$ cat config.mk
export PLATFORM = ihp-sg13g2
export DESIGN_NAME = ramen
export DESIGN_NICKNAME = d
export VERILOG_FILES = /design/src/rtl/ramen.sv
export SDC_FILE = /design/constraint.sdc
export NUM_CORES = 1
export LEC_CHECK = 0
export ABC_AREA = 0
export BUFFER_PORTS_ARGS = -buffer_cell sg13g2_buf_4
export CAP_MARGIN = 40
export CORE_ASPECT_RATIO = 1.4
export CORE_MARGIN = 24
export CORE_UTILIZATION = 40
export DETAILED_ROUTE_END_ITERATION = 6
export GPL_ROUTABILITY_DRIVEN = 0
export PLACE_DENSITY = 0.66
export SLEW_MARGIN = 20
export SYNTH_ARGS = -nofsm -noshare
export SYNTH_HDL_FRONTEND = slang
export SYNTH_SLANG_ARGS = --single-unit
$ cat constraint.sdc
create_clock -name clk -period 1.25 [get_ports clk]
set_input_delay 0.1875 -clock clk [delete_from_list [all_inputs] [get_ports clk]]
set_output_delay 0.1875 -clock clk [all_outputs]
set_load 0.01 [all_outputs]
$ cat src/rtl/ramen.sv
// ramen: MM:SS countdown timer with a multiplexed 4-digit seven-segment display.
//
// Ports
//   clk      rising-edge clock, the only clock
//   reset    synchronous active-high reset
//   in       [12] start/run switch, [11:6] preset minutes, [5:0] preset seconds
//   cathode  active-low segments of the digit currently enabled (bit0=a .. bit6=g)
//   AN       active-low digit enables: [3] min tens, [2] min ones, [1] sec tens, [0] sec ones
//   timeUp   high while the timer sits expired (DONE state)
//
// Parameters
//   CLK_HZ          clock cycles per one-second countdown tick
//   REFRESH_CYCLES  clock cycles each display digit stays enabled
module ramen #(
  parameter int CLK_HZ         = 100_000_000,
  parameter int REFRESH_CYCLES = 100_000
) (
  input  logic        clk,
  input  logic        reset,
  input  logic [12:0] in,
  output logic [6:0]  cathode,
  output logic [3:0]  AN,
  output logic        timeUp
);

  localparam int PW = (CLK_HZ > 1) ? $clog2(CLK_HZ) : 1;
  localparam int SW = (REFRESH_CYCLES > 1) ? $clog2(REFRESH_CYCLES) : 1;
  localparam logic [PW-1:0] PRESC_LAST = PW'(CLK_HZ - 1);
  localparam logic [SW-1:0] SCAN_LAST  = SW'(REFRESH_CYCLES - 1);

  typedef enum logic [1:0] {
    IDLE,
    RUN,
    DONE
  } state_t;

  state_t         state_q;
  logic           start_q;
  logic [5:0]     mm_q;
  logic [5:0]     ss_q;
  logic [PW-1:0]  presc_q;
  logic           time_up_q;

  logic [SW-1:0]  scan_cnt_q;
  logic [1:0]     scan_idx_q;
  logic [3:0]     an_q;
  logic [6:0]     cathode_q;

  // Preset switches, clamped to a legal 0..59 field.
  logic [5:0] preset_mm;
  logic [5:0] preset_ss;
  assign preset_mm = (in[11:6] > 6'd59) ? 6'd59 : in[11:6];
  assign preset_ss = (in[5:0]  > 6'd59) ? 6'd59 : in[5:0];

  logic start_edge;
  logic tick;
  assign start_edge = in[12] & ~start_q;
  assign tick       = (presc_q == PRESC_LAST);

  // One-second decrement with borrow from minutes.
  logic [5:0] mm_d;
  logic [5:0] ss_d;
  logic       dec_zero;
  always_comb begin
    mm_d = mm_q;
    ss_d = ss_q;
    if (ss_q != 6'd0) begin
      ss_d = ss_q - 6'd1;
    end else if (mm_q != 6'd0) begin
      ss_d = 6'd59;
      mm_d = mm_q - 6'd1;
    end
  end
  assign dec_zero = (mm_d == 6'd0) && (ss_d == 6'd0);

  // Timer state machine; timeUp is registered alongside the state so it is
  // high exactly while the state is DONE.
  always_ff @(posedge clk) begin
    if (reset) begin
      state_q   <= IDLE;
      start_q   <= 1'b1;  // a start switch held through reset is not an edge
      mm_q      <= 6'd0;
      ss_q      <= 6'd0;
      presc_q   <= '0;
      time_up_q <= 1'b0;
    end else begin
      start_q <= in[12];
      case (state_q)
        IDLE: begin
          mm_q      <= preset_mm;
          ss_q      <= preset_ss;
          time_up_q <= 1'b0;
          if (start_edge) begin
            state_q <= RUN;
            presc_q <= '0;
          end
        end
        RUN: begin
          if (!in[12]) begin
            state_q   <= IDLE;
            mm_q      <= preset_mm;
            ss_q      <= preset_ss;
            time_up_q <= 1'b0;
          end else if (mm_q == 6'd0 && ss_q == 6'd0) begin
            // started from 00:00: expire without waiting for a tick
            state_q   <= DONE;
            time_up_q <= 1'b1;
          end else if (tick) begin
            presc_q <= '0;
            mm_q    <= mm_d;
            ss_q    <= ss_d;
            if (dec_zero) begin
              state_q   <= DONE;
              time_up_q <= 1'b1;
            end
          end else begin
            presc_q <= presc_q + PW'(1);
          end
        end
        DONE: begin
          if (!in[12]) begin
            state_q   <= IDLE;
            mm_q      <= preset_mm;
            ss_q      <= preset_ss;
            time_up_q <= 1'b0;
          end else begin
            mm_q      <= 6'd0;
            ss_q      <= 6'd0;
            time_up_q <= 1'b1;
          end
        end
        default: begin
          state_q   <= IDLE;
          time_up_q <= 1'b0;
        end
      endcase
    end
  end

  // Digit value for the current scan index.
  logic [3:0] digit_val;
  always_comb begin
    digit_val = 4'd0;
    case (scan_idx_q)
      2'd0: digit_val = 4'(ss_q % 6'd10);
      2'd1: digit_val = 4'(ss_q / 6'd10);
      2'd2: digit_val = 4'(mm_q % 6'd10);
      2'd3: digit_val = 4'(mm_q / 6'd10);
      default: digit_val = 4'd0;
    endcase
  end

  function automatic logic [6:0] seg7(input logic [3:0] d);
    logic [6:0] s;
    case (d)
      4'd0: s = 7'b1000000;
      4'd1: s = 7'b1111001;
      4'd2: s = 7'b0100100;
      4'd3: s = 7'b0110000;
      4'd4: s = 7'b0011001;
      4'd5: s = 7'b0010010;
      4'd6: s = 7'b0000010;
      4'd7: s = 7'b1111000;
      4'd8: s = 7'b0000000;
      4'd9: s = 7'b0010000;
      default: s = 7'b1111111;
    endcase
    return s;
  endfunction

  logic [6:0] cathode_d;
  logic [3:0] an_d;
  assign cathode_d = seg7(digit_val);
  assign an_d      = ~(4'b0001 << scan_idx_q);

  // Display scan; outputs are registered so they trail the scan index by one cycle.
  always_ff @(posedge clk) begin
    if (reset) begin
      scan_cnt_q <= '0;
      scan_idx_q <= 2'd0;
      an_q       <= 4'b1110;
      cathode_q  <= 7'b1000000;
    end else begin
      if (scan_cnt_q == SCAN_LAST) begin
        scan_cnt_q <= '0;
        scan_idx_q <= scan_idx_q + 2'd1;
      end else begin
        scan_cnt_q <= scan_cnt_q + SW'(1);
      end
      an_q      <= an_d;
      cathode_q <= cathode_d;
    end
  end

  assign cathode = cathode_q;
  assign AN      = an_q;
  assign timeUp  = time_up_q;

endmodule

$ cat ihp-sg13g2_excerpts/config.mk
# Some lines of ihp-sg13g2/config.mk
# The design's config.mk overrides what is set with ?=.
export DONT_USE_CELLS += \
sg13g2_lgcp_1 \
sg13g2_sighold \
sg13g2_slgcp_1 \
sg13g2_dfrbp_2
export CORE_MARGIN ?= 17.5
export PLACE_DENSITY ?= 0.65
export MIN_ROUTING_LAYER    ?= Metal2
export MAX_ROUTING_LAYER    ?= Metal5
$ cat ihp-sg13g2_excerpts/tech.lef
# Some lines of ihp-sg13g2/lef/sg13g2_tech.lef
LAYER Metal1
  TYPE ROUTING ;
  DIRECTION HORIZONTAL ;
  PITCH 0.42 ;
  WIDTH 0.16 ;
END Metal1
LAYER Metal2
  TYPE ROUTING ;
  DIRECTION VERTICAL ;
  PITCH 0.48 ;
  WIDTH 0.20 ;
END Metal2
LAYER Metal3
  TYPE ROUTING ;
  DIRECTION HORIZONTAL ;
  PITCH 0.42 ;
  WIDTH 0.20 ;
END Metal3
LAYER Metal4
  TYPE ROUTING ;
  DIRECTION VERTICAL ;
  PITCH 0.48 ;
  WIDTH 0.20 ;
END Metal4
LAYER Metal5
  TYPE ROUTING ;
  DIRECTION HORIZONTAL ;
  PITCH 0.42 ;
  WIDTH 0.20 ;
END Metal5
# Some lines of ihp-sg13g2/lef/sg13g2_stdcell.lef
SITE CoreSite
  CLASS CORE ;
  SIZE 0.48 BY 3.78 ;
END CoreSite
$ cat ihp-sg13g2_excerpts/setRC.tcl
# Some lines of ihp-sg13g2/setRC.tcl
# kohm/um and pF/um, for estimates until the routed wires are extracted.
set_layer_rc -layer Metal2 -resistance 2.53519E-03 -capacitance 1.69121E-04
set_layer_rc -layer Metal3 -resistance 1.54329E-03 -capacitance 1.82832E-04
set_layer_rc -layer Metal4 -resistance 6.31424E-04 -capacitance 1.66454E-04
set_layer_rc -layer Metal5 -resistance 6.84051E-04 -capacitance 8.57431E-05
set_wire_rc -signal -resistance 2.07259E-03 -capacitance 1.73072E-04
set_wire_rc -clock -resistance 2.48603E-03 -capacitance 1.44812E-04
$ cat ihp-sg13g2_excerpts/cells.lib
/* An excerpt, not the whole library; the values are those that the flow read. Cells: for some kinds
   of gate, the type with the most total area after synthesis (run 1). It also covers part of the
   worst setup path after layout (run 1). Delay tables are given for some arcs of that path. Of an
   arc's conditions, only those that set its delay on the path are kept. Everything else is left
   out. */
/* ihp-sg13g2/lib/sg13g2_stdcell_typ_1p20V_25C.lib */
library (sg13g2_stdcell_typ_1p20V_25C) {
  delay_model : table_lookup;
  capacitive_load_unit (1,pf);
  leakage_power_unit : "1pW";
  time_unit : "1ns";
  voltage_unit : "1V";
  nom_temperature : 25;
  nom_voltage : 1.2;
  operating_conditions (sg13g2_stdcell_typ_1p20V_25C) {
    process : 1;
    temperature : 25;
    voltage : 1.2;
  }
  lu_table_template (TIMING_DELAY_7x7ds1) {
    variable_1 : input_net_transition;
    variable_2 : total_output_net_capacitance;
  }
  cell (sg13g2_a221oi_1) {
    area : 14.5152;
    pin (Y) {
      direction : "output";
      function : "!((A1*A2)+(B1*B2)+C1)";
      max_capacitance : 0.3;
      timing () {
        related_pin : "A1";
        timing_sense : negative_unate;
        timing_type : combinational;
        when : "(A2 * B1 * !B2 * !C1)";
        cell_rise (TIMING_DELAY_7x7ds1) {
          index_1 ("0.0186, 0.0966, 0.174, 0.3294, 0.6408, 1.263, 2.5074");
          index_2 ("0.001, 0.0234, 0.039, 0.0648, 0.108, 0.18, 0.3");
          values ( \
            "0.10679, 0.30735, 0.444921, 0.671691, 1.05128, 1.68375, 2.7378", \
            "0.135137, 0.3378, 0.475713, 0.703604, 1.08316, 1.71695, 2.77014", \
            "0.154811, 0.360753, 0.498959, 0.72667, 1.1073, 1.73988, 2.79421", \
            "0.183059, 0.401952, 0.541986, 0.770378, 1.15091, 1.784, 2.83895", \
            "0.219355, 0.471195, 0.61993, 0.854234, 1.2376, 1.87153, 2.92674", \
            "0.256057, 0.574737, 0.74316, 0.998888, 1.39894, 2.04265, 3.09675", \
            "0.29415, 0.717137, 0.92849, 1.22462, 1.67253, 2.3567, 3.43885" \
          );
        }
      }
    }
    pin (A1) {
      direction : "input";
      capacitance : 0.00296655;
      rise_capacitance : 0.00294125;
      fall_capacitance : 0.00299185;
    }
    pin (A2) {
      direction : "input";
      capacitance : 0.00300247;
      rise_capacitance : 0.00305076;
      fall_capacitance : 0.00295419;
    }
    pin (B1) {
      direction : "input";
      capacitance : 0.00292453;
      rise_capacitance : 0.00291621;
      fall_capacitance : 0.00293285;
    }
    pin (B2) {
      direction : "input";
      capacitance : 0.00302059;
      rise_capacitance : 0.00308525;
      fall_capacitance : 0.00295594;
    }
    pin (C1) {
      direction : "input";
      capacitance : 0.0028559;
      rise_capacitance : 0.00293337;
      fall_capacitance : 0.00277843;
    }
  }
  cell (sg13g2_dfrbpq_1) {
    area : 48.9888;
    cell_leakage_power : 510.516;
    pin (Q) {
      direction : "output";
      function : "IQ";
      max_capacitance : 0.3;
      timing () {
        related_pin : "CLK";
        timing_sense : non_unate;
        timing_type : rising_edge;
        cell_fall (TIMING_DELAY_7x7ds1) {
          index_1 ("0.0186, 0.0966, 0.174, 0.3294, 0.6408, 1.263, 2.5074");
          index_2 ("0.001, 0.0234, 0.039, 0.0648, 0.108, 0.18, 0.3");
          values ( \
            "0.154285, 0.209118, 0.243731, 0.300859, 0.396453, 0.555453, 0.820278", \
            "0.191894, 0.246853, 0.281603, 0.338701, 0.434144, 0.593605, 0.857955", \
            "0.217177, 0.272107, 0.306819, 0.363899, 0.459339, 0.618299, 0.883161", \
            "0.253708, 0.308658, 0.343414, 0.400468, 0.495945, 0.654813, 0.919667", \
            "0.304544, 0.359502, 0.394272, 0.451322, 0.546755, 0.705678, 0.97054", \
            "0.373717, 0.428682, 0.463415, 0.520528, 0.615938, 0.774976, 1.03977", \
            "0.460282, 0.51517, 0.549932, 0.607023, 0.702482, 0.861511, 1.12629" \
          );
        }
      }
    }
    pin (CLK) {
      direction : "input";
      capacitance : 0.00276968;
      rise_capacitance : 0.00296935;
      fall_capacitance : 0.00253673;
    }
    pin (D) {
      direction : "input";
      capacitance : 0.00141962;
      rise_capacitance : 0.00140953;
      fall_capacitance : 0.00142972;
    }
    pin (RESET_B) {
      direction : "input";
      capacitance : 0.00508666;
      rise_capacitance : 0.00509659;
      fall_capacitance : 0.00507838;
    }
    ff (IQ,IQN) {
      clear : "RESET_B'";
      clocked_on : "CLK";
      next_state : "D";
    }
  }
  cell (sg13g2_nor2_1) {
    area : 7.2576;
    cell_leakage_power : 82.9235;
    pin (Y) {
      direction : "output";
      function : "!(A+B)";
      max_capacitance : 0.3;
    }
    pin (A) {
      direction : "input";
      capacitance : 0.00304068;
      rise_capacitance : 0.00301218;
      fall_capacitance : 0.00306918;
    }
    pin (B) {
      direction : "input";
      capacitance : 0.00291906;
      rise_capacitance : 0.00299277;
      fall_capacitance : 0.00284534;
    }
  }
  cell (sg13g2_xnor2_1) {
    area : 14.5152;
    cell_leakage_power : 194.767;
    pin (Y) {
      direction : "output";
      function : "!(A^B)";
      max_capacitance : 0.3;
    }
    pin (A) {
      direction : "input";
      capacitance : 0.00562179;
      rise_capacitance : 0.00565498;
      fall_capacitance : 0.0055886;
    }
    pin (B) {
      direction : "input";
      capacitance : 0.00508831;
      rise_capacitance : 0.00510961;
      fall_capacitance : 0.00506701;
    }
  }
}
### Use of the excerpt's cells after synthesis (run 1)

Cells by type
* dfrbpq_1: count 73, area 3576.2 um^2
* nor2_1: count 78, area 566.1 um^2
* xnor2_1: count 26, area 377.4 um^2
* a221oi_1: count 10, area 145.2 um^2
* types not in the excerpt (34): count 394, area 3998.6 um^2
* all cells: count 581, area 8663.4 um^2

### Slew, load and delay along the final worst setup path (run 1)

With extracted wires. A load is pins plus wire; the timer also models wire resistance, so a delay can differ from the table's value at that load.

* kind: flip-flop to flip-flop
* launch clock arrival: 0.2923 ns

Arc by arc
* dfrbpq_1: timing arc CLK->Q, transitions rise->fall, wire delay to the input 0.0000 ns, input transition 0.0265 ns, output load 0.0064 pF, arc delay 0.1712 ns, arrival at the output 0.4635 ns
* nand2b_2: timing arc A_N->Y, transitions fall->fall, wire delay to the input 0.0000 ns, input transition 0.0288 ns, output load 0.0255 pF, arc delay 0.1446 ns, arrival at the output 0.6082 ns
* buf_8: timing arc A->X, transitions fall->fall, wire delay to the input 0.0005 ns, input transition 0.0905 ns, output load 0.0447 pF, arc delay 0.1127 ns, arrival at the output 0.7214 ns
* mux2_2: timing arc S->X, transitions fall->fall, wire delay to the input 0.0006 ns, input transition 0.0332 ns, output load 0.0160 pF, arc delay 0.1610 ns, arrival at the output 0.8830 ns
* a221oi_1: timing arc A2->Y, transitions fall->rise, wire delay to the input 0.0001 ns, input transition 0.0545 ns, output load 0.0060 pF, arc delay 0.1772 ns, arrival at the output 1.0603 ns
* nor2_1: timing arc B->Y, transitions rise->fall, wire delay to the input 0.0001 ns, input transition 0.1416 ns, output load 0.0069 pF, arc delay 0.0734 ns, arrival at the output 1.1337 ns
* a221oi_1: timing arc A1->Y, transitions fall->rise, wire delay to the input 0.0001 ns, input transition 0.0595 ns, output load 0.0036 pF, arc delay 0.1455 ns, arrival at the output 1.2792 ns
* buf_2: timing arc A->X, transitions rise->rise, wire delay to the input 0.0000 ns, input transition 0.1156 ns, output load 0.0309 pF, arc delay 0.1460 ns, arrival at the output 1.4253 ns
* xnor2_1: timing arc B->Y, transitions rise->fall, wire delay to the input 0.0005 ns, input transition 0.0740 ns, output load 0.0102 pF, arc delay 0.1025 ns, arrival at the output 1.5283 ns
* o21ai_1: timing arc A1->Y, transitions fall->rise, wire delay to the input 0.0001 ns, input transition 0.0829 ns, output load 0.0030 pF, arc delay 0.1045 ns, arrival at the output 1.6329 ns

* data arrival time: 1.6330 ns
* data required time: 1.4157 ns
* setup slack: -0.2173 ns

==> run metrics, run 1 <==
Via density=5.56; Worst Setup End Kind=register; outcome=complete, but fails checks; Max Root-Sink Buffers=2; # clock sinks=73; worst setup margin=-0.217 ns; Nets=901; Die W=172 um; CP peak stage delay=0.18 ns; starting density of the core=41.0%; Final Max Slew Viols=0; pre-CTS setup slack=-0.222 ns; largest net degree at the start of global routing=17; Setup CP Type=reg2reg; most common cell in the netlist=nor2_1; CTS tree=built; setup tns final=-6.37 ns; final wirelength=18,900 um; Compound-Gate Fraction of Synth Area=11.6%; period utilization=117%; top-area cell type share of the netlist area=41.3%; critical path cell sequence=nand2b_2, buf_8, mux2_2, a221oi_1, nor2_1, a221oi_1, buf_2, xnor2_1, o21ai_1; clock latency on the worst-skew pair=0.29 ns; ranking of synthesized cells by area=dfrbpq_1 (41%), nor2_1 (6.5%), xnor2_1 (4.4%), mux2_1 (3.8%), a21oi_1 (3.6%); DRT antenna net count=0; DRC=0; critical path data required time=1.42 ns; first-pass GRT wire length=30,200 um; layout cell share with drive strength beyond 1=22.2%; vias in the first global route=4,886; max-fanout violation count=1; Max Fclk=0.682 GHz; drt pass-1 iters=5; multi-input logic area=4810 um^2; YS warnings=1; num rows=45; post-synthesis xor/xnor area fraction=7.20%; vias=4,993; Final setup viols=48; Worst-Margin Slew=0.253 ns; Worst VDD drop=8440 uV; failing checks=max-fanout violations, negative setup slack; Min-Delay Endpoint=scan_idx_q[0]$_SDFFE_PP0P_; Primary FF master, synth=dfrbpq_1; number of buffers created by CTS=17; n_diodes=0; synthesized area=8660 um^2; Seq/Total Area, Yosys=41.3%; Avg WL per Cell=21.0 um; main combinational cell family by area after synthesis=simple AND/OR/NAND/NOR gates; routed wl Metal3=6410 um; Die ar.=38,300 um^2; gr ovfl total=0; post-synthesis cell count=581; overall power=6790 uW; max_slew headroom=89.9%; CTS root buf=buf_8; dominant cell type by area after synthesis=dfrbpq_1; flop-to-flop setup slack=-0.22 ns; hpwl dp=14,200 um; 1st-iter DRT viols=224; RSZ-0062 raised after global routing=true; hold depth=2; r2r startpoint=scan_idx_q[0]$_SDFFE_PP0P_; post-synthesis mux area share=4.46%; power per cell area=554 nW/um^2; Metal4 Wirelength=1330 um; CP dominant cell by count=a221oi_1; Ports=27; Post-CTS Hold Fix Bufs=0; Reg-to-Reg End=cathode[3]$_SDFF_PP0_; top post-synthesis cells by count=nor2_1 (78), dfrbpq_1 (73), nand2_1 (39), a21oi_1 (34), o21ai_1 (33); minimum clock period=1.47 ns; cells on worst reg2reg path=9; Synth Register Bits=73; Max Cap Viol=0; die height=222 um; HP Start=reset; CP top delay family=compound AO/OA/AOI/OAI gates; final hold vios=0; Setup crit start=scan_idx_q[0]$_SDFFE_PP0P_; Metal2 WL=11,200 um; worst clock skew=0.00547 ns; CP bufs+invs=2; crit path DAT=1.63 ns; Placed Cells=819; Syn-to-layout area delta=41.7%; LEAKAGE=0.632 uW; CTS H-Tree Depth=4; Well Taps=0; Worst-path clk slew=0.03 ns; simple-gate share of the synthesized area=28.2%; CP max-delay cell=a221oi_1; Yosys cell types=38; Filler cells=1,151; crit-path max FO=8; HP Class=in2reg; core box area=21,100 um^2; Tot GR Track Use=6.82%; critical path startpoint category=register; PortBufs=26; Mapped Avg Cell Area=14.9 um^2; FF+latch area=3590 um^2; Non-Filler Instances=898; initial antenna violation count=0
==> registers in the layout, summed over array words and instances, names as in the netlist <==
| signal | flops |
|---|---|
| start_q | 1 |
| timeUp | 1 |
| AN | 4 |
| ss_q | 6 |
| presc_q | 27 |
| state_q | 2 |
| scan_cnt_q | 17 |
| cathode | 7 |
| mm_q | 6 |
| scan_idx_q | 2 |
==> report_power, final <==
part           internal (uW)  total (uW)  switching (uW)
logic                    332         703             371
clock network           1990        2830             837
registers               3230        3260            33.7
==> cell type report <==
| class | count | area share, % |
|---|---|---|
| Multi-Input combinational cell | 433 | 39.2 |
| Sequential cell | 73 | 29.3 |
| Timing Repair Buffer | 262 | 19.2 |
| Clock buffer | 24 | 6.52 |
| Tie cell | 73 | 4.32 |
| Inverter | 26 | 1.15 |
| Clock inverter | 7 | 0.310 |
==> cells by family after synthesis <==
kind of cell	Yosys count
and+or+nand+nor	271
AOI/OAI and AO/OA	98
buffers and inverters	74
DFF	73
xor gates and xnor gates	43
muxes	21
other	1
==> per-layer routing <==
metal,vias up,global-route usage (%),share of wire (%)
Metal1,2598,-,-
Metal2,2205,19.4,59
Metal3,190,8.43,34
Metal4,0,0.775,7.0
Metal5,-,0,0
==> through the flow <==
stage	utilization [%]	hold slack [ns]	instance area (um^2)
global placement	50.1	0.310	10600
finish	58.0	0.0589	12300
floorplan	-	0.259	9320
global route	58.0	0.0376	12300
detailed placement	50.1	0.311	10600
CTS	56.7	0.0370	12000
==> worst max-delay path by stage <==
stage,endpoint,cells past startpoint,slack (ns)
after CTS,cathode[3]$_SDFF_PP0_,9,-0.20
after detailed placement,cathode[4]$_SDFF_PP0_,8,-0.22
after floorplan,cathode[3]$_SDFF_PP0_,9,-0.12
after global placement,mm_q[3]$_SDFFE_PP0P_,10,-0.21
final,cathode[3]$_SDFF_PP0_,9,-0.22
after global routing,cathode[3]$_SDFF_PP0_,9,-0.34
==> cell usage in the layout, fill, tap and decap left out, types with 2 or more instances in the layout <==
master    count
a21o_1       10
a21oi_1      20
a21oi_2      16
a221oi_1     10
a22oi_1       9
and2_1       17
and3_1        8
and4_1        6
and4_2        2
buf_1       186
buf_16       16
buf_2        45
buf_4        27
buf_8        12
dfrbpq_1     63
dfrbpq_2     10
inv_1        33
mux2_1       16
mux2_2        5
nand2_1      23
nand2_2      17
nand2b_1     15
nand3_1      24
nand3b_1      3
nand4_1      17
nor2_1       59
nor2_2       21
nor2b_1       6
nor2b_2       7
nor3_1       12
nor3_2       14
nor4_1        4
nor4_2        5
o21ai_1      33
or2_1         6
or3_1         2
tiehi        73
xnor2_1      26
xor2_1       17
==> repair_timing <==
| item | CTS | global route |
|---|---|---|
| pin swaps | 62 | 47 |
| gates cloned | 0 | 0 |
| setup endpoints to repair | 57 | 58 |
| gates resized for setup | 61 | 43 |
| setup buffers | 37 | 20 |
Power figures use the tool's default switching activity.
==> run 2: changes to the inputs <==
Settings changed: ABC_AREA 0 to 1, PLACE_DENSITY 0.66 to 0.67.
==> run 2 against run 1 <==
  * Largest power group unchanged
  * Clock skew grew 0.0027 ns
  * Synthesized area shrank 11%
  * Non-clock buffer count grew 22
  * Highest routed layer is now Metal5
  * Core utilization grew 7.5 points
  * Register-to-register slack lost 0.26 ns
  * Hold slack gained 0.025 ns
  * Final cell count grew 3.2%
  * Synthesized cell count shrank 4.5%
  * Largest cell class unchanged
  * Die area shrank 8.2%
  * Via count shrank 4.6%
  * Clock power is essentially flat
  * The run still ends with max-fanout violations, negative setup slack unresolved
==> run metrics, run 2 <==
die height=212 um (-4.4%); Well Taps=0 (unchanged); number of buffers created by CTS=17 (unchanged); worst setup margin=-0.480 ns (-0.262 ns); commonest non-fill, non-tap cells in the layout=buf_1 (214), tiehi (73), inv_1 (67); Setup crit start=presc_q[1]$_SDFFE_PP0P_; Final setup viols=54 (+13%); post-synthesis cell count=555 (-4.5%); CTS H-Tree Depth=4 (unchanged); Seq/Total Area, Yosys=46.3% (+5.0 points); LEAKAGE=0.487 uW (-23%); Via density=5.14 (-7.6%); crit-path max FO=4 (-4); HP Start=reset; Post-CTS Hold Fix Bufs=0 (unchanged); n_diodes=0 (unchanged); most common cell in the netlist=nand2_1; placed inst area=10,200 um^2 (-4.1%); Worst-path clk slew=0.03 ns (about the same); minimum clock period=1.73 ns (+0.262 ns); Mapped Avg Cell Area=13.9 um^2 (-6.6%); Nets=929 (+3.1%); Setup CP Type=reg2reg; max_slew headroom=90.7% (+0.76 points); Max Root-Sink Buffers=2 (unchanged); vias=4,761 (-4.6%); drt pass-1 iters=5 (unchanged); num rows=42 (-6.7%); Max Cap Viol=0 (unchanged); top-area cell type share of the netlist area=46.3% (+5.0 points); dominant cell type by area after synthesis=dfrbpq_1; largest net degree at the start of global routing=17 (unchanged); period utilization=138% (+21 points); Yosys cell types=34 (-11%); PortBufs=26 (unchanged); most common cell after layout, fill and taps aside=buf_1; gr ovfl total=0 (unchanged); critical path startpoint category=register; DRC=0 (unchanged); CTS tree=built; first-pass GRT wire length=27,600 um (-8.6%); Final Cell Area=12,200 um^2 (-0.66%); vias in the first global route=4,640 (-5.0%); 1st-iter DRT viols=316 (+41%); crit path DAT=1.90 ns (+0.27 ns); Ports=27 (unchanged); Worst Setup End Kind=register; CTS root buf=buf_8; top post-synthesis cells by count=nand2_1 (87), inv_1 (78), dfrbpq_1 (73), nor2_1 (50), a21oi_1 (40); Placed Cells=838 (+2.3%); HP Class=in2reg; Final Max Slew Viols=0 (unchanged); Largest register FFs=27 (unchanged); RSZ-0062 raised after global routing=true; Finished Core Util=65.6% (+7.5 points); Worst VDD drop=8640 uV (+2.4%); Max Fclk=0.578 GHz (-15%); Tot GR Track Use=6.89% (+0.074 points); Non-Filler Instances=927 (+3.2%); critical path data required time=1.42 ns (about the same); final hold vios=0 (unchanged); ranking of synthesized cells by area=dfrbpq_1 (46%), nand2_1 (8.2%), inv_1 (5.5%), a21oi_1 (4.7%), nor2_1 (4.7%); r2r startpoint=presc_q[1]$_SDFFE_PP0P_; worst clock skew=0.00821 ns (+0.00274 ns); Syn-to-layout area delta=57.8%; final wirelength=17,500 um (-7.5%); core box area=18,600 um^2 (-12%); Die ar.=35,100 um^2 (-8.2%); Biggest register=presc_q; Primary FF master, synth=dfrbpq_1; layout cell share with drive strength beyond 1=28.2% (+6.0 points); failing checks=max-fanout violations, negative setup slack; Synth Register Bits=73 (unchanged); DRT antenna net count=0 (unchanged); hpwl dp=12,500 um (-12%); # clock sinks=73 (unchanged); flop-to-flop setup slack=-0.48 ns (-0.26 ns); Worst-Margin Slew=0.234 ns (-0.0190 ns); Die W=165 um (-4.0%); power per cell area=556 nW/um^2 (+0.51%); synthesized area=7730 um^2 (-11%); Avg WL per Cell=18.9 um (-10%); YS warnings=1 (unchanged); max-fanout violation count=1 (unchanged); initial antenna violation count=0 (unchanged); clock latency on the worst-skew pair=0.30 ns (about the same); outcome=complete, but fails checks; starting density of the core=41.5% (+0.58 points)
[run 2: cell count changes after synthesis, moves of 16 or more]
cell,change
nand2_1,+48
xnor2_1,-23
nor2_1,-28
nand2_2,+21
inv_1,+52
buf_2,-18
mux2_1,-18
xor2_1,-16
[run 2: cell families after synthesis]
kind of cell | Yosys count | synth area share (%)
buf+inv | 102 | 8.81
flops | 73 | 46.3
compound gates | 94 | 12.0
other cells | 1 | 0.0939
simple gates | 281 | 32.1
xor+xnor | 4 | 0.752
[run 2: repair_timing]
item,CTS,global route
endpoints found under the hold margin,0,0
pin swaps,48,44
setup buffers,71,25
gates resized for setup,78,61
endpoints found under the setup margin,54,66
[run 2: where the power goes]
group / total [uW] / internal (uW) / switching (uW)
clock network: 2820 / 2000 / 814
logic: 709 / 335 / 374
registers: 3260 / 3230 / 25.3
total: 6780 / 5570 / 1210
[run 2: area by class of cell]
type	count	area, um^2
timing repair buffer	284	2780
inverter	86	552
clock inverter	7	38.1
multi-input combinational	379	3900
tie	73	530
sequential	73	3590
fill	929	6400
clock buffer	25	807
[run 2: layer usage]
metal | vias to the layer above | routed length (um) | GRT usage, % | part of all wire [%]
Metal1 | 2556 | - | - | -
Metal2 | 2004 | 10400 | 19.8 | 59
Metal3 | 199 | 5780 | 8.36 | 33
Metal4 | 2 | 1330 | 0.659 | 7.6
Metal5 | - | 8 | 0 | 0.046
[run 2: stage by stage]
step	hold WS [ns]	worst slack, ns	setup TNS (ns)	total power [uW]
after floorplan	0.245	-0.355	-10.71	3620
after global placement	0.294	-0.373	-10.47	3860
after detailed placement	0.301	-0.480	-13.21	3870
after CTS	0.0738	-0.433	-13.83	6780
after global routing	0.0721	-0.631	-21.28	7000
final	0.0834	-0.480	-14.05	6780
[run 2: final timing paths]
check,end,cells past startpoint
max reg2reg,presc_q[25]$_SDFFE_PP0P_,18
min,scan_cnt_q[4]$_SDFF_PP0_,2
min reg2reg,scan_cnt_q[10]$_SDFF_PP0_,2
max,presc_q[25]$_SDFFE_PP0P_,18
[run 2: critical path, stage by stage, from the launching register on]
cell and delay, ns:
dfrbpq_2 0.19, nand2_2 0.06, nor2b_2 0.07, nand2_2 0.06
inv_2 0.04, nand2_2 0.06, nor4_2 0.13, nand3_1 0.14
nor2_2 0.11, inv_2 0.05, nor4_2 0.13, nand2_2 0.09
nor2_2 0.07, inv_2 0.05, nor2_2 0.11, nand2_2 0.08
buf_2 0.09, nor2_2 0.04, nor3_1 0.04
==> run 3: changes to the inputs <==
Settings changed: CORE_MARGIN 24 to 17.
==> run 3 against run 2 <==
  * The run still ends with max-fanout violations, negative setup slack unresolved
  * Register-to-register slack worse by 0.06 ns
  * Global-route usage increased by 0.96 points
  * Die area down 14%
  * Hold slack got worse by 0.028 ns
  * Maximum frequency down 3.4%
  * Sequential share of layout area increased by 0.84 points
  * Critical path depth unchanged
  * Via count up 0.92%
  * First-iteration DRC count down 7.0%
  * Non-clock buffer count down 9
  * Sequential power about the same
  * Highest routed layer is now Metal4
==> run metrics, run 3 (synthesis results as in run 2) <==
Avg WL per Cell=18.5 um (-2.2%); Metal2 WL=9890 um (-4.6%); die height=198 um (-6.6%); Max Fclk=0.558 GHz (-3.4%); num rows=43 (+2.4%); number of buffers created by CTS=17 (unchanged); vias in the first global route=4,518 (-2.6%); Metal4 Wirelength=1230 um (-7.2%); r2r startpoint=presc_q[1]$_SDFFE_PP0P_; Syn-to-layout area delta=53.4%; Clock power frac=41.8% (+0.3 points); Setup CP Type=reg2reg; Die W=151 um (-8.5%); Biggest register=presc_q; Largest register FFs=27 (unchanged); Max Cap Viol=0 (unchanged); layout cell share with drive strength beyond 1=25.5% (-2.6 points); Nets=920 (-0.97%); Max Root-Sink Buffers=2 (unchanged); critical path startpoint category=register; minimum clock period=1.79 ns (+0.0610 ns); commonest non-fill, non-tap cells in the layout=buf_1 (219), tiehi (73), inv_1 (69); first-pass GRT wire length=27,600 um (+0.11%); Die ar.=30,100 um^2 (-14%); Worst Setup End Kind=register; vias=4,805 (+0.92%); Switching Power=1230 uW (+1.3%); Final setup viols=54 (unchanged); hold depth=2 (unchanged); HP Start=reset; CTS H-Tree Depth=4 (unchanged); Post-CTS Hold Fix Bufs=0 (unchanged); worst clock skew=0.00472 ns (-0.00349 ns); crit path DAT=1.96 ns (+0.06 ns); Well Taps=0 (unchanged); core box area=19,000 um^2 (+2.4%); P_int=5540 uW (-0.55%); critical path data required time=1.42 ns (about the same); routed wl Metal3=5800 um (+0.36%); worst setup margin=-0.541 ns (-0.0610 ns); Sw Ratio=18.2% (+0.27 points); Setup crit start=presc_q[1]$_SDFFE_PP0P_; RSZ-0062 raised after global routing=true; outcome=complete, but fails checks; failing checks=max-fanout violations, negative setup slack; starting density of the core=40.6% (-0.97 points); CTS root buf=buf_8; Flop pwr share=48.1% (about the same); cells on worst reg2reg path=18 (unchanged); Tot GR Track Use=7.85% (+0.96 points); Filler cells=980 (+5.5%); Ports=27 (unchanged); CTS tree=built; Final Max Slew Viols=0 (unchanged); Worst-Margin Slew=0.246 ns (+0.0119 ns); Worst-path clk slew=0.03 ns (about the same); clock latency on the worst-skew pair=0.29 ns (about the same); final wirelength=16,900 um (-3.2%); largest net degree at the start of global routing=17 (unchanged); period utilization=143% (+4.9 points); 1st-iter DRT viols=294 (-7.0%); Worst VDD drop=14,600 uV (+69%); drt pass-1 iters=4 (-1); hpwl dp=12,300 um (-1.1%); n_diodes=0 (unchanged); initial antenna violation count=0 (unchanged); max-fanout violation count=1 (unchanged); LEAKAGE=0.532 uW (+9.1%); gr ovfl total=0 (unchanged); # clock sinks=73 (unchanged); final hold vios=0 (unchanged); HP Class=in2reg; pre-CTS setup slack=-0.471 ns (+0.00958 ns); setup tns final=-15.08 ns (-1.03 ns); DRC=0 (unchanged); max_slew headroom=90.2% (-0.48 points); PortBufs=26 (unchanged); power per cell area=571 nW/um^2 (+2.7%); DRT antenna net count=0 (unchanged); combinational power share=10.1% (-0.4 points); crit-path max FO=4 (unchanged); Via density=5.24 (+2.0%); most common cell after layout, fill and taps aside=buf_1
-- run 3: metal layers --
layer / track usage (%) / share of wire (%) / vias to the layer above
Metal5: 0 / 0 / -
Metal4: 0.277 / 7.3 / 0
Metal3: 9.73 / 34 / 203
Metal2: 23.3 / 58 / 2067
Metal1: - / - / 2535
-- run 3: area by class of cell --
cell class                 count  area (um^2)  share of cell area, %
multi-input combinational    379         3850                   32.5
sequential                    73         3590                   30.3
timing repair buffer         275         2500                   21.1
clock buffer                  24          800                   6.75
inverter                      86          544                   4.59
tie                           73          530                   4.47
clock inverter                 7         38.1                  0.322
-- run 3: what timing repair did --
| item | 4_1_cts | 5_1_grt |
|---|---|---|
| resized for setup | 61 | 32 |
| pin swaps | 28 | 20 |
| endpoints found under the setup margin | 53 | 59 |
| setup buffers | 44 | 21 |
-- run 3: final timing paths --
| kind | to | slack (ns) |
|---|---|---|
| min reg2reg | scan_cnt_q[7]$_SDFF_PP0_ | 0.32 |
| max reg2reg | presc_q[24]$_SDFFE_PP0P_ | -0.54 |
| max | presc_q[24]$_SDFFE_PP0P_ | -0.54 |
| min | state_q[0]$_SDFFE_PP0P_ | 0.05 |
-- run 3: critical path, cell delays in order (launching register included) --
cell and delay (ns):
dfrbpq_2 0.19, nand2_2 0.06, nor2b_2 0.07, nand2_2 0.06, inv_2 0.04, nand2_2 0.05
nor4_2 0.16, nand3_1 0.17, nor2_2 0.09, inv_2 0.05, nor4_2 0.13, nand2_2 0.09
nor2_2 0.08, inv_2 0.04, nor2_2 0.11, buf_1 0.10, inv_1 0.03, a22oi_1 0.10
nor3_2 0.05
-- run 3: power groups by stage --
stage	Combinational [uW]	Clock, uW	Sequential (uW)
after floorplan	335	0	3290
after global placement	575	0	3280
after detailed placement	590	0	3280
after CTS	649	2880	3250
after global routing	756	2970	3260
final	685	2830	3250
-- run 3: through the flow --
stage	utilization, %	total power [uW]	hold slack, ns	cell area, um^2	cells
2_1_floorplan	-	3620	0.245	8480	627
3_3_place_gp	53.3	3850	0.296	10200	837
3_5_place_dp	53.3	3870	0.308	10200	837
4_1_cts	61.2	6780	0.0465	11600	911
5_1_grt	62.2	6980	0.0537	11800	917
6_report	62.2	6770	0.0549	11800	917
